### config.mk
export PLATFORM = asap7
export DESIGN_NAME = uart_tx_cfg
export DESIGN_NICKNAME = d
export VERILOG_FILES = /design/src/rtl/uart_tx_cfg.sv
export SDC_FILE = /design/constraint.sdc
export NUM_CORES = 1
export LEC_CHECK = 0
export BUFFER_PORTS_ARGS = -buffer_cell BUFx2_ASAP7_75t_R
export CORE_ASPECT_RATIO = 2
export CORE_MARGIN = 1.2
export CORE_UTILIZATION = 27
export CORNER = TC
export CTS_BUF_LIST = BUFx8_ASAP7_75t_R
export DETAILED_ROUTE_END_ITERATION = 16
export HOLD_SLACK_MARGIN = 5.0
export PLACE_DENSITY = 0.55
export SKIP_CTS_REPAIR_TIMING = 1
export SLEW_MARGIN = 25
export SYNTH_ARGS = -nofsm -noshare
export SYNTH_HDL_FRONTEND = slang
export SYNTH_SLANG_ARGS = --single-unit
### constraint.sdc
# times in ps, capacitances in fF
create_clock -name baud_clk -period 245 [get_ports baud_clk]
set_input_delay 24.5 -clock baud_clk [delete_from_list [all_inputs] [get_ports baud_clk]]
set_output_delay 24.5 -clock baud_clk [all_outputs]
set_load 10 [all_outputs]
### src/rtl/uart_tx_cfg.sv
// uart_tx_cfg: UART transmitter with a small transmit FIFO.
// Frame format is fixed at elaboration: start bit, DATA_BITS data bits LSB
// first, optional odd/even parity bit, then STOP_BITS stop bits. One bit is
// emitted per baud_clk edge. A new frame starts straight after the last stop
// bit when a word is waiting, so there is no idle gap between queued words.
//
// state  | meaning
// -------+------------------------------------------------------------
// IDLE   | line high, waiting for the FIFO to hold a word
// START  | start bit (0) on the line; frame register holds the word
// DATA   | data bit frame[bit_idx] on the line
// PARITY | parity bit on the line
// STOP   | stop bit on the line; stop_cnt counts down the remaining ones

module uart_tx_cfg #(
    parameter int DATA_BITS  = 8,
    parameter int PARITY     = 0,
    parameter int STOP_BITS  = 1,
    parameter int FIFO_DEPTH = 4
) (
    input  logic                        baud_clk,
    input  logic                        reset,
    input  logic [DATA_BITS-1:0]        data_in,
    input  logic                        valid,
    output logic                        ready,
    output logic                        tx,
    output logic                        busy,
    output logic [$clog2(FIFO_DEPTH):0] fifo_count
);

    localparam int AW = $clog2(FIFO_DEPTH);
    localparam int CW = AW + 1;
    localparam int IW = $clog2(DATA_BITS);

    localparam logic [CW-1:0] FIFO_FULL = CW'(FIFO_DEPTH);
    localparam logic [IW-1:0] LAST_IDX  = IW'(DATA_BITS - 1);
    // Stop-bit timer load: counts down to zero on the final stop cycle.
    localparam logic          STOP_LOAD = 1'(STOP_BITS - 1);

    typedef enum logic [2:0] {
        S_IDLE   = 3'd0,
        S_START  = 3'd1,
        S_DATA   = 3'd2,
        S_PARITY = 3'd3,
        S_STOP   = 3'd4
    } state_t;

    // ------------------------------------------------------------------
    // Transmit FIFO
    // ------------------------------------------------------------------
    logic [DATA_BITS-1:0] mem [FIFO_DEPTH];
    logic [AW-1:0]        wr_ptr;
    logic [AW-1:0]        rd_ptr;
    logic [CW-1:0]        count;
    logic                 push;
    logic                 pop;
    logic                 empty;
    logic [DATA_BITS-1:0] head;

    assign ready      = (count != FIFO_FULL);
    assign push       = valid && ready;
    assign empty      = (count == '0);
    assign head       = mem[rd_ptr];
    assign fifo_count = count;

    // Storage array: written on accepted pushes only, never reset.
    always_ff @(posedge baud_clk) begin
        if (push) begin
            mem[wr_ptr] <= data_in;
        end
    end

    // Pointers wrap naturally because FIFO_DEPTH is a power of two; the
    // separate occupancy count keeps full and empty unambiguous.
    always_ff @(posedge baud_clk or posedge reset) begin
        if (reset) begin
            wr_ptr <= '0;
            rd_ptr <= '0;
            count  <= '0;
        end else begin
            if (push) begin
                wr_ptr <= wr_ptr + AW'(1);
            end
            if (pop) begin
                rd_ptr <= rd_ptr + AW'(1);
            end
            case ({push, pop})
                2'b10:   count <= count + CW'(1);
                2'b01:   count <= count - CW'(1);
                default: count <= count;
            endcase
        end
    end

    // ------------------------------------------------------------------
    // Frame sequencer
    // ------------------------------------------------------------------
    state_t               state;
    state_t               state_nx;
    logic                 tx_q;
    logic                 tx_nx;
    logic [IW-1:0]        bit_idx;
    logic [IW-1:0]        bit_idx_nx;
    logic [IW-1:0]        bit_idx_inc;
    logic                 stop_cnt;
    logic                 stop_cnt_nx;
    logic [DATA_BITS-1:0] frame;
    logic [DATA_BITS-1:0] frame_nx;
    logic                 par_bit;

    assign bit_idx_inc = bit_idx + IW'(1);
    // Even parity is the XOR of the data bits; odd parity is its inverse.
    assign par_bit     = (PARITY == 1) ? ~(^frame) : (^frame);

    assign tx   = tx_q;
    assign busy = (state != S_IDLE);

    // Sequencer registers; reset forces an idle, high line immediately.
    always_ff @(posedge baud_clk or posedge reset) begin
        if (reset) begin
            state    <= S_IDLE;
            tx_q     <= 1'b1;
            bit_idx  <= '0;
            stop_cnt <= 1'b0;
            frame    <= '0;
        end else begin
            state    <= state_nx;
            tx_q     <= tx_nx;
            bit_idx  <= bit_idx_nx;
            stop_cnt <= stop_cnt_nx;
            frame    <= frame_nx;
        end
    end

    // Next state and next line value; tx_nx is the bit of the state entered.
    always_comb begin
        state_nx    = state;
        tx_nx       = tx_q;
        bit_idx_nx  = bit_idx;
        stop_cnt_nx = stop_cnt;
        frame_nx    = frame;
        pop         = 1'b0;

        case (state)
            S_IDLE: begin
                tx_nx = 1'b1;
                if (!empty) begin
                    pop      = 1'b1;
                    frame_nx = head;
                    tx_nx    = 1'b0;
                    state_nx = S_START;
                end
            end

            S_START: begin
                tx_nx      = frame[0];
                bit_idx_nx = '0;
                state_nx   = S_DATA;
            end

            S_DATA: begin
                if (bit_idx == LAST_IDX) begin
                    if (PARITY != 0) begin
                        tx_nx    = par_bit;
                        state_nx = S_PARITY;
                    end else begin
                        tx_nx       = 1'b1;
                        stop_cnt_nx = STOP_LOAD;
                        state_nx    = S_STOP;
                    end
                end else begin
                    bit_idx_nx = bit_idx_inc;
                    tx_nx      = frame[bit_idx_inc];
                end
            end

            S_PARITY: begin
                tx_nx       = 1'b1;
                stop_cnt_nx = STOP_LOAD;
                state_nx    = S_STOP;
            end

            S_STOP: begin
                tx_nx = 1'b1;
                if (stop_cnt == 1'b0) begin
                    // Last stop cycle: chain straight into the next frame.
                    if (!empty) begin
                        pop      = 1'b1;
                        frame_nx = head;
                        tx_nx    = 1'b0;
                        state_nx = S_START;
                    end else begin
                        state_nx = S_IDLE;
                    end
                end else begin
                    stop_cnt_nx = stop_cnt - 1'b1;
                end
            end

            default: begin
                state_nx    = S_IDLE;
                tx_nx       = 1'b1;
                bit_idx_nx  = '0;
                stop_cnt_nx = 1'b0;
            end
        endcase
    end

endmodule

* After elaboration in Yosys (flattened, before gate mapping)
Memory sizes are Yosys's and may differ from the RTL's. Cells that the tools add are included.
Storage, ports and cells: logic and storage cells 67, RAM bits 32, output and inout bits 6, memories 1, bits in registers 23, input port bits 11
Cells by class: add/sub/neg operators 6, bitwise operators 2, reductions and logical operators 12, equality and inequality tests 12, magnitude comparators 1, mux-type cells 25
Memories:
- mem | words 4, bits a word 8, rd ports 1, clocked after memory_dff 0, write ports 1, line 51 | logic [DATA_BITS-1:0] mem [FIFO_DEPTH];
Operator list (number):
- $mux 8 | 2
- $pmux 8 s2 | 1
- $pmux 3 s5 | 1
- $mux 3 | 4
- $pmux 3 s2 | 2
- $mux 1 | 11
- $ne 2x2->1 const B | 4
- $add 3x1->3 const B | 2
- $eq 3x2->1 const B | 2
- $eq 3x3->1 const B | 2
- $logic_not 3->1 | 2
- $reduce_and 2->1 | 3
- $add 2x1->2 const B | 2
- $lt 3x4->1 const B | 1
- $pmux 1 s4 | 1
- $reduce_bool 2->1 | 2
- $bmux 1 s3 | 1
- $eq 3x1->1 const B | 1
- $ne 3x3->1 const B | 1
- $pmux 1 s3 | 1
- $reduce_and 3->1 | 1
- $reduce_bool 3->1 | 1
- $reduce_or 3->1 | 1
- $sub 3x1->3 const B | 1
- other kinds (7) | 8

* Logic depth before layout (Yosys ltp)
Gate-level depths: netlist of run 1.
word-level depth 6, mapped depth 7

* Worst setup path after synthesis of run 1
No wires, ideal clock.
path kind reg2reg, from reg state[1], to reg frame[7], arrival 230.5 ps, required time 221.0 ps, setup slack -9.5 ps, path buffers 2, cell stages (with the launch flop) 8, path through DFFASRHQNx1 > NAND2x2 > AO21x1 > BUFx6f > INVx8 > BUFx12f > OA211x2 > AOI21x1
Between the ends: longest elaborated chain between the ends 3, elaborated cells on any way between the ends 6, those cells by class 2 x eq/ne; 1 x mux; 3 x reduce/logical
Ends and longest elaborated chain:
- start, declared | line 98 | state_t state;
- start signal, assigned | line 127 | state <= state_nx;
- $eq 3x3->1 or $logic_not 3->1 (tied branches) | line 144 | case (state)
- $ne 2x2->1 (no line) or $reduce_bool 2->1 (tied branches)
- $reduce_and 2->1 (no line)
- end signal, assigned | line 131 | frame <= frame_nx;
- end, declared | line 107 | logic [DATA_BITS-1:0] frame;
Parallel ways exist; a longest one is shown, timed or not. A chain may end at the register's enable or synchronous reset.

* Worst setup path in the final report of run 1
from reg count[0], in the netlist fifo_count[0], to mem mem[0][3]
Between the ends: longest elaborated chain between the ends 4
Ends and longest elaborated chain:
- start, declared | line 54 | logic [CW-1:0] count;
- start signal, assigned | line 88 | 2'b10: count <= count + CW'(1);
- start signal, assigned | line 89 | 2'b01: count <= count - CW'(1);
- start signal, assigned | line 90 | default: count <= count;
- $ne 3x3->1 | line 60 | assign ready = (count != FIFO_FULL);
- $logic_and 1x1->1 | line 61 | assign push = valid && ready;
- $mux 1 | line 68 | if (push) begin
- $mux 1 (implied by the code) | line 69 | mem[wr_ptr] <= data_in;
- end, declared | line 51
No other way between the ends.

==> run_results.csv, run 1 <==
group,metric,value,unit
run_status,result_of_the_run,"completed",
setup_path,required_time_at_the_endpoint_of_the_critical_path,291,ps
synth,synthSimpleGateAreaFrac,19.8,%
synth,fraction_of_post_synthesis_cell_area_in_the_top_cell_type_by_area,24.7,%
setup_path,worstSetupPathType,"register to register",
timing,period_minus_slack,240,ps
synth,synth_cells,269,
place,io_buffer_count,16,
power,power.static_leakage,31.6,nW
timing,max_slew.worst_pin.slew,111,ps
synth,synthesis.area,37.8,um2
clocking,insertion_delay,51,ps
setup_path,timing.critical_path.slowest_stage_cell,"DFFASRHQNx1",
drt,firstDrtPassIters,4,
place,dp.cells,430,
clocking,buffer_cell_driving_the_clock_tree_root,"BUFx8",
synth,synth_top_area_cells,"DFFHQNx1 (25%), DFFASRHQNx1 (22%), AO21x1 (11%), NOR2x1 (8.3%), OA211x2 (4.6%)",
layout,fillers,691,
timing,relSlewSlack,65.2,%
setup_path,crit_path_cell_trace,"NAND2x2 -> OA21x2 -> AND3x1 -> BUFx6f -> NOR2x1 -> AO21x1",
timing,final-setup-viol-count,0,
floorplanning,placeableCoreArea,137,um2
layout,drive_above_1_share,28.9,%
global_routing,wire_length_of_the_first_global_routing_pass,1050,um
clocking,htree_num_levels,2,
timing,hold_violations,0,
setup_path,critPathArrivalTime,286,ps
drt,routed_via_density,5.22,
synth,synthDistinctLibCells,30,
global_routing,grt_ovf,0,
timing,timing_max_transition_violations_final,0,
synth,adder_cell_fraction_of_synth_area,0,%
synth,portion_of_the_post_synthesis_area_used_by_sequential_elements,46.7,%
drt,routed_wl,641,um
global_routing,grt_pass1_vias,2258,
clocking,clkSlewWorstSetupHoldPaths,21,ps
synth,synth_top_cells_by_count,"AO21x1 (47), NOR2x1 (36), DFFHQNx1 (32), INVx1 (28), DFFASRHQNx1 (22)",
global_routing,grt_start_max_net_pins,19,
flow_run,drv_cap,0,
synth,yosys_warn_count,1,
floorplanning,top_level_ports,17,
floorplanning,initial_core_util,27.6,%
timing,timing.final.crit_share,98.0,%
setup_path,start_kind,"register",
floorplanning,row_count,61,
floorplanning,die_width,10.8,um
drt,first_iter_violations,32,
timing,grt_setup_unrepaired,"yes",
layout,count_of_non_filler_cells_in_the_finished_layout,451,
synth,synth_async_sr_flop_share,40.7,%
layout,nNetsFinal,339,
synth,main_combinational_cell_family_by_area_after_synthesis,"compound AO/OA/AOI/OAI gates",
timing,worst_hold_slack,12.5,ps
clocking,cts_tree,"done",
timing,timing.clock.skew,3.75,ps
drt,detail-route-antenna-nets,0,
synth,synth-xor-area-share,3.01,%
synth,synth_compound_gate_area_share,22.4,%
drt,drc,0,
setup_path,cpPeakStageDelay,82,ps
clocking,number_of_buffers_inserted_during_clock_tree_synthesis,5,
synth,ys.flop_type,"DFFHQNx1",
setup_path,critical_path.max_fanout,16,
synth,average_cell_area_after_synthesis,0.141,um2
power,ir_drop,5.76,mV
setup_path,worst_r2r_path_depth,6,
synth,synth_area_leader_cell,"DFFHQNx1",
floorplanning,die_h,19.1,um
layout,synthToLayoutAreaGrowth,21.4,%
place,placer_s_final_routability_congestion_estimate,0.545,
drt,drt-wirelength-per-cell,1.42,um
synth,synth_seq_cells,54,
timing,clock.fmax,4160,MHz
min_path,min_path_type,"input port to async pin",
place,detailedPlacementHpwl,498,um
power,ratio_of_total_power_to_cell_area,34100,nW/um2
setup_path,crit_path_end_kind,"register",
clocking,cts.sinks,54,
drt,via_count,2353,
layout,num_antenna_cells,0,
global_routing,grt_use_total,4.06,%
floorplanning,design.die.area,206,um2
clocking,clock_path_buffers,2,
synth,yosysMostFrequentCell,"AO21x1",
-- metrics by stage --
step           worst slack, ps  utilization (%)  setup TNS [ps]  area, um2  power [mW]
2_1_floorplan            -9.10                -           -34.8       38.8        1.30
3_3_place_gp              3.16             31.7               0       43.4        1.38
3_5_place_dp            0.0819             31.7               0       43.4        1.39
4_1_cts                  -7.64             32.7           -7.64       44.8        1.55
5_1_grt                 -0.849             33.5           -1.44       45.9        1.63
6_report                  4.88             33.5               0       45.9        1.57
-- cell usage in the layout (no fill, tap or decap), types with 2 or more instances in the layout --
cell / count
AO21x1: 47
AND4x1: 2
AOI21x1: 10
BUFx2: 23
AND3x1: 9
NOR2x1: 36
NAND2x1: 13
OAI21x1: 2
AO221x1: 3
TIEHIx1: 22
AND2x2: 12
BUFx3: 17
AO32x1: 3
XNOR2x2: 6
DFFHQNx1: 32
BUFx6f: 5
OR3x1: 3
OA211x2: 15
BUFx8: 5
DFFASRHQNx1: 22
INVx1: 27
NAND2x2: 2
AND2x4: 3
-- where the power goes --
| group | total, mW | internal (mW) | switching [mW] |
|---|---|---|---|
| Clock | 0.171 | 0.0774 | 0.0933 |
| Sequential | 0.602 | 0.488 | 0.114 |
| Combinational | 0.793 | 0.412 | 0.381 |
-- kinds of logic after synthesis --
group                     Yosys count
and+or+nand+nor                    81
xor gates and xnor gates            7
buffers and inverters              43
DFF                                54
AOI/OAI and AO/OA                  83
other                               1
-- final timing paths --
path                                           startpoint                        end  slack, ps
worst max-delay path            fifo_count[0]$_DFFE_PP0P_        mem[0][3]$_DFFE_PP_          5
worst min-delay path                                reset  fifo_count[2]$_DFFE_PP0P_         12
worst max register to register  fifo_count[0]$_DFFE_PP0P_        mem[0][3]$_DFFE_PP_          5
worst min register to register       frame[6]$_DFFE_PP0P_       frame[6]$_DFFE_PP0P_         57
max in group asynchronous                           reset       frame[6]$_DFFE_PP0P_        159
min in group baud_clk                          data_in[6]        mem[1][6]$_DFFE_PP_         14
-- worst max-delay path: cells and delay by family, from the launching register on --
| kind | cells | cell delay (ps) |
|---|---|---|
| flip-flops | 1 | 82 |
| AND/OR/NAND/NOR | 3 | 69 |
| AO/OA/AOI/OAI | 2 | 51 |
| buffers and inverters | 1 | 25 |
-- layer usage --
| metal | up-vias | GRT usage [%] | wire length [um] |
|---|---|---|---|
| M1 | 987 | - | - |
| M2 | 1290 | 6.93 | 215 |
| M3 | 61 | 9.88 | 381 |
| M4 | 15 | 0.881 | 24 |
| M5 | 0 | 1.65 | 20 |
| M6 | 0 | 0 | 0 |
| M7 | - | 0 | 0 |
-- final cells by class --
class / instances / area, um2 / area share, %
flip-flops and latches: 54 / 17.7 / 38.5
multi-input cells: 171 / 17.1 / 37.2
repair buffers: 45 / 3.89 / 8.48
well taps: 122 / 3.56 / 7.75
inverters: 29 / 1.39 / 3.02
tie cells: 22 / 0.962 / 2.10
clock buffers: 5 / 0.875 / 1.91
clock inverters: 3 / 0.496 / 1.08
-- registers in the layout, summed over array words and instances (netlist names) --
signal and count:
mem 32, frame 8, bit_idx 3, fifo_count 3, state 3, rd_ptr 2, wr_ptr 2, tx 1
Note: power is estimated with default switching activity, not from simulation.
==> run 2: changes to the inputs <==
BUFFER_PORTS_ARGS = -buffer_cell BUFx3_ASAP7_75t_R   (was -buffer_cell BUFx2_ASAP7_75t_R)
==> run 2 against run 1 <==
Effect of this change:
- first-iteration DRC count is 19% lower
- register-to-register slack better by 4 ps
- cell count is 1.1% higher
- critical path depth is 2 lower
- combinational power is 3.7% higher
- die area stayed put
- global-route usage is 0.081 points higher
- sequential power hardly changed
- worst setup slack better by 1.0 ps
- fmax is 0.42% higher
- routed wire length is 4.8% higher
- via count is 2.0% higher
==> run_results.csv, run 2 (synthesis results as in run 1) <==
group,metric,value,unit
layout,fillers,692,
setup_path,critical_path.max_fanout,10,
clocking,clkSlewWorstSetupHoldPaths,19,ps
global_routing,grt_start_max_net_pins,17,
timing,period_minus_slack,239,ps
layout,count_of_non_filler_cells_in_the_finished_layout,456,
run_status,result_of_the_run,"completed",
layout,num_antenna_cells,0,
drt,m4_length,24,um
timing,timing.clock.skew,3.66,ps
floorplanning,die_width,10.8,um
drt,first_iter_violations,26,
global_routing,grt_ovf,0,
timing,final-setup-viol-count,0,
layout,final_cell_mix,"AO21x1 (47), NOR2x1 (36), BUFx3 (36), DFFHQNx1 (32), INVx1 (28)",
layout,drive_above_1_share,29.9,%
setup_path,crit_path_end_kind,"output pin",
timing,timing_max_transition_violations_final,0,
floorplanning,design.die.area,206,um2
setup_path,worstSetupPathType,"register to output pin",
drt,drc,0,
clocking,clock_path_buffers,2,
floorplanning,die_h,19.1,um
min_path,min_path_type,"input port to async pin",
place,detailedPlacementHpwl,502,um
layout,largestRegisters,"mem x32, frame x8",
global_routing,grt_use_total,4.14,%
clocking,cts.sinks,54,
clocking,cts_tree,"done",
clocking,buffer_cell_driving_the_clock_tree_root,"BUFx8",
floorplanning,top_level_ports,17,
timing,relSlewSlack,68.0,%
clocking,insertion_delay,51,ps
power,ratio_of_total_power_to_cell_area,34200,nW/um2
layout,largest_register_ffs,32,
timing,timing.final.crit_share,97.6,%
drt,detail-route-antenna-nets,0,
drt,drt-wirelength-per-cell,1.47,um
power,ir_drop,5.38,mV
drt,routed_via_density,5.26,
setup_path,critPathArrivalTime,215,ps
layout,layout.cells.most_common,"AO21x1",
clocking,htree_num_levels,2,
timing,grt_setup_unrepaired,"no",
floorplanning,row_count,61,
global_routing,wire_length_of_the_first_global_routing_pass,1090,um
place,io_buffer_count,16,
place,dp.cells,429,
place,placer_s_final_routability_congestion_estimate,0.557,
drt,routed_wl,672,um
timing,worst_hold_slack,10.2,ps
timing,clock.fmax,4180,MHz
timing,max_slew.worst_pin.slew,102,ps
floorplanning,placeableCoreArea,137,um2
setup_path,start_kind,"register",
flow_run,drv_cap,0,
layout,nNetsFinal,344,
layout,synthToLayoutAreaGrowth,22.4,%
setup_path,r2r_setup_slack,9,ps
drt,wirelength_m2,231,um
floorplanning,initial_core_util,27.6,%
setup_path,required_time_at_the_endpoint_of_the_critical_path,221,ps
drt,firstDrtPassIters,4,
power,power.static_leakage,32.6,nW
drt,wl_m3,392,um
layout,max_flop_register,"mem",
global_routing,grt_pass1_vias,2281,
timing,hold_violations,0,
clocking,number_of_buffers_inserted_during_clock_tree_synthesis,5,
drt,via_count,2400,
==> run 2: cell types whose count changed in the layout (fill, tap and decap cells not counted) <==
cell          change
INVx5             -1
AND3x2            +1
CKINVDCx5p33      -1
BUFx2            -14
INVx1             +1
INVx4             +1
AND3x1            -1
BUFx3            +19
==> run 2: final timing paths <==
path,endpoint,start,cells after the start
worst max register to register,frame[0]$_DFFE_PP0P_,fifo_count[0]$_DFFE_PP0P_,6
min in group baud_clk,mem[1][4]$_DFFE_PP_,data_in[4],3
worst max-delay path,busy,state[0]$_DFFE_PP0P_,4
worst min register to register,frame[1]$_DFFE_PP0P_,frame[1]$_DFFE_PP0P_,1
max in group asynchronous,frame[6]$_DFFE_PP0P_,reset,4
worst min-delay path,state[0]$_DFFE_PP0P_,reset,3
==> run 2: power breakdown <==
group / internal, mW / total (mW) / switching (mW) / leakage [nW]
Clock: 0.0744 / 0.161 / 0.0863 / 1.40
Combinational: 0.433 / 0.822 / 0.389 / 20.0
Sequential: 0.489 / 0.603 / 0.114 / 11.2
==> run 2: area by class of cell <==
type | instances | area [um2] | share of cell area (%)
Sequential cell | 54 | 17.7 | 38.2
Timing Repair Buffer | 50 | 4.53 | 9.80
Inverter | 29 | 1.39 | 2.99
Clock inverter | 3 | 0.204 | 0.441
Tap cell | 122 | 3.56 | 7.69
Clock buffer | 5 | 0.875 | 1.89
Tie cell | 22 | 0.962 | 2.08
Multi-Input combinational cell | 171 | 17.1 | 36.9
==> run 2: critical path, cell delays in order, from the launching register on <==
cell and delay [ps]:
DFFASRHQNx1 72, BUFx6f 29, AND3x1 25, INVx1 8, BUFx3 28
==> run 2: metrics by stage <==
step | cell area [um2] | setup slack, ps | setup TNS [ps] | power (mW) | util [%]
after floorplan | 38.8 | -9.10 | -34.8 | 1.30 | -
after global placement | 43.6 | 0.773 | 0 | 1.39 | 31.8
after detailed placement | 43.6 | -1.52 | -1.52 | 1.39 | 31.8
after CTS | 44.7 | -1.07 | -1.49 | 1.55 | 32.6
after global routing | 46.3 | 0.219 | 0 | 1.65 | 33.8
final | 46.3 | 5.88 | 0 | 1.58 | 33.8
==> run 2: per-layer routing <==
metal	vias up	part of all wire [%]	GRT usage, %
M2	1331	34	7.52
M4	14	3.6	0.821
M5	0	3.3	1.73
M7	-	0	0
M1	998	-	-
M3	57	58	9.74
M6	0	0	0
==> run 3: changes to the inputs <==
PLACE_DENSITY = 0.54   (was 0.55)
clock period = 301 ps   (was 245 ps; I/O delays follow)
==> run 3 against run 2 <==
Effect of this change:
- sequential cell count unchanged
- highest routed layer unchanged
- largest cell class unchanged
- critical path type is now register to register
- clock power fell by 20%
- combinational power shrank 28%
- register-to-register slack improved by 23 ps
- die area unchanged
==> run_results.csv, run 3 (synthesis results as in run 1) <==
group,metric,value,unit
run_status,result_of_the_run,"completed",
place,io_buffer_count,16,
drt,routed_wl,627,um
clocking,clkSlewWorstSetupHoldPaths,19,ps
power,ir_drop,4.12,mV
timing,timing_max_transition_violations_final,0,
clocking,buffer_cell_driving_the_clock_tree_root,"BUFx8",
floorplanning,design.die.area,206,um2
clocking,insertion_delay,50,ps
drt,drc,0,
clocking,cts_tree,"done",
timing,worst_hold_slack,12.2,ps
global_routing,wire_length_of_the_first_global_routing_pass,1050,um
layout,max_flop_register,"mem",
power,power.static_leakage,29.8,nW
clocking,clock_path_buffers,2,
global_routing,grt_start_max_net_pins,26,
layout,largest_register_ffs,32,
global_routing,grt_ovf,0,
timing,period_minus_slack,269,ps
floorplanning,placeableCoreArea,137,um2
drt,detail-route-antenna-nets,0,
drt,wl_m3,375,um
drt,drt-wirelength-per-cell,1.43,um
min_path,min_path_type,"input port to async pin",
floorplanning,top_level_ports,17,
timing,final-setup-viol-count,0,
floorplanning,die_width,10.8,um
setup_path,required_time_at_the_endpoint_of_the_critical_path,333,ps
layout,num_antenna_cells,0,
global_routing,grt_pass1_vias,2246,
timing,grt_setup_unrepaired,"no",
global_routing,grt_use_total,4.04,%
floorplanning,row_count,61,
floorplanning,die_h,19.1,um
floorplanning,initial_core_util,27.6,%
power,ratio_of_total_power_to_cell_area,27400,nW/um2
timing,max_slew.worst_pin.slew,102,ps
setup_path,worstSetupPathType,"register to register",
setup_path,start_kind,"register",
place,dp.cells,421,
clocking,htree_num_levels,2,
drt,via_count,2313,
clocking,number_of_buffers_inserted_during_clock_tree_synthesis,5,
drt,firstDrtPassIters,3,
setup_path,critPathArrivalTime,301,ps
timing,timing.setup.tns,0,ps
layout,layout.cells.most_common,"AO21x1",
layout,final_cell_mix,"AO21x1 (47), NOR2x1 (36), DFFHQNx1 (32), INVx1 (29), BUFx3 (23)",
layout,nNetsFinal,326,
timing,relSlewSlack,68.0,%
layout,fillers,678,
flow_run,drv_cap,0,
layout,synthToLayoutAreaGrowth,17.3,%
layout,drive_above_1_share,25.3,%
layout,count_of_non_filler_cells_in_the_finished_layout,438,
timing,timing.final.crit_share,89.3,%
drt,m4_length,19,um
place,placer_s_final_routability_congestion_estimate,0.544,
setup_path,crit_path_end_kind,"register",
timing,clock.fmax,3720,MHz
drt,first_iter_violations,33,
timing,timing.clock.skew,3.06,ps
drt,routed_via_density,5.28,
drt,wirelength_m2,211,um
place,detailedPlacementHpwl,493,um
setup_path,critical_path.max_fanout,13,
clocking,cts.sinks,54,
layout,largestRegisters,"mem x32, frame x8",
drt,highest_layer,"M5",
timing,hold_violations,0,
run 3: cell count changes in the layout (fill, tap and decap cells not counted), sizes merged:
cell and delta:
BUF -18
run 3: final cells by class:
| cell class | instances | area, um2 | area share, % |
|---|---|---|---|
| multi-input combinational | 171 | 17.1 | 38.5 |
| tie | 22 | 0.962 | 2.17 |
| clock buffer | 5 | 0.875 | 1.97 |
| clock inverter | 3 | 0.175 | 0.394 |
| inverter | 29 | 1.37 | 3.09 |
| sequential | 54 | 17.7 | 39.8 |
| timing repair buffer | 32 | 2.67 | 6.02 |
| tap | 122 | 3.56 | 8.02 |
run 3: final timing paths:
| kind | from | endpoint | slack [ps] | cells past startpoint |
|---|---|---|---|---|
| hold / removal | reset | fifo_count[2]$_DFFE_PP0P_ | 12 | 3 |
| setup reg to reg | fifo_count[1]$_DFFE_PP0P_ | frame[5]$_DFFE_PP0P_ | 32 | 5 |
| min in group baud_clk | data_in[4] | mem[1][4]$_DFFE_PP_ | 19 | 3 |
| setup / recovery | fifo_count[1]$_DFFE_PP0P_ | frame[5]$_DFFE_PP0P_ | 32 | 5 |
| hold reg to reg | frame[1]$_DFFE_PP0P_ | frame[1]$_DFFE_PP0P_ | 56 | 1 |
| max in group asynchronous | reset | rd_ptr[1]$_DFFE_PP0P_ | 217 | 4 |
run 3: report_power, final:
| group | switching [mW] | internal [mW] | leakage (nW) |
|---|---|---|---|
| Clock | 0.0691 | 0.0598 | 1.35 |
| Sequential | 0.101 | 0.398 | 11.2 |
| Combinational | 0.290 | 0.299 | 17.3 |
| Total | 0.459 | 0.757 | 29.8 |
run 3: critical path, cell delays in order (launching register included):
cell and delay, ps:
DFFASRHQNx1 80, AND2x4 30, AO21x1 57, INVx8 22, OA211x2 46, AOI21x1 13
run 3: metal layers:
metal  up-vias  GRT usage (%)
M2        1292           7.12
M7           -              0
M6           0              0
M5           0           1.56
M3          43           9.71
M1         961              -
M4          17          0.901
run 3: through the flow:
step / setup WS [ps] / utilization (%) / area (um2) / power [mW]
after floorplan: 46.5 / - / 38.7 / 1.06
final: 32.1 / 32.4 / 44.4 / 1.22
after CTS: 31.6 / 31.9 / 43.7 / 1.23
after global placement: 32.8 / 31.1 / 42.6 / 1.10
after global routing: 22.4 / 32.4 / 44.4 / 1.27
after detailed placement: 29.8 / 31.1 / 42.6 / 1.10
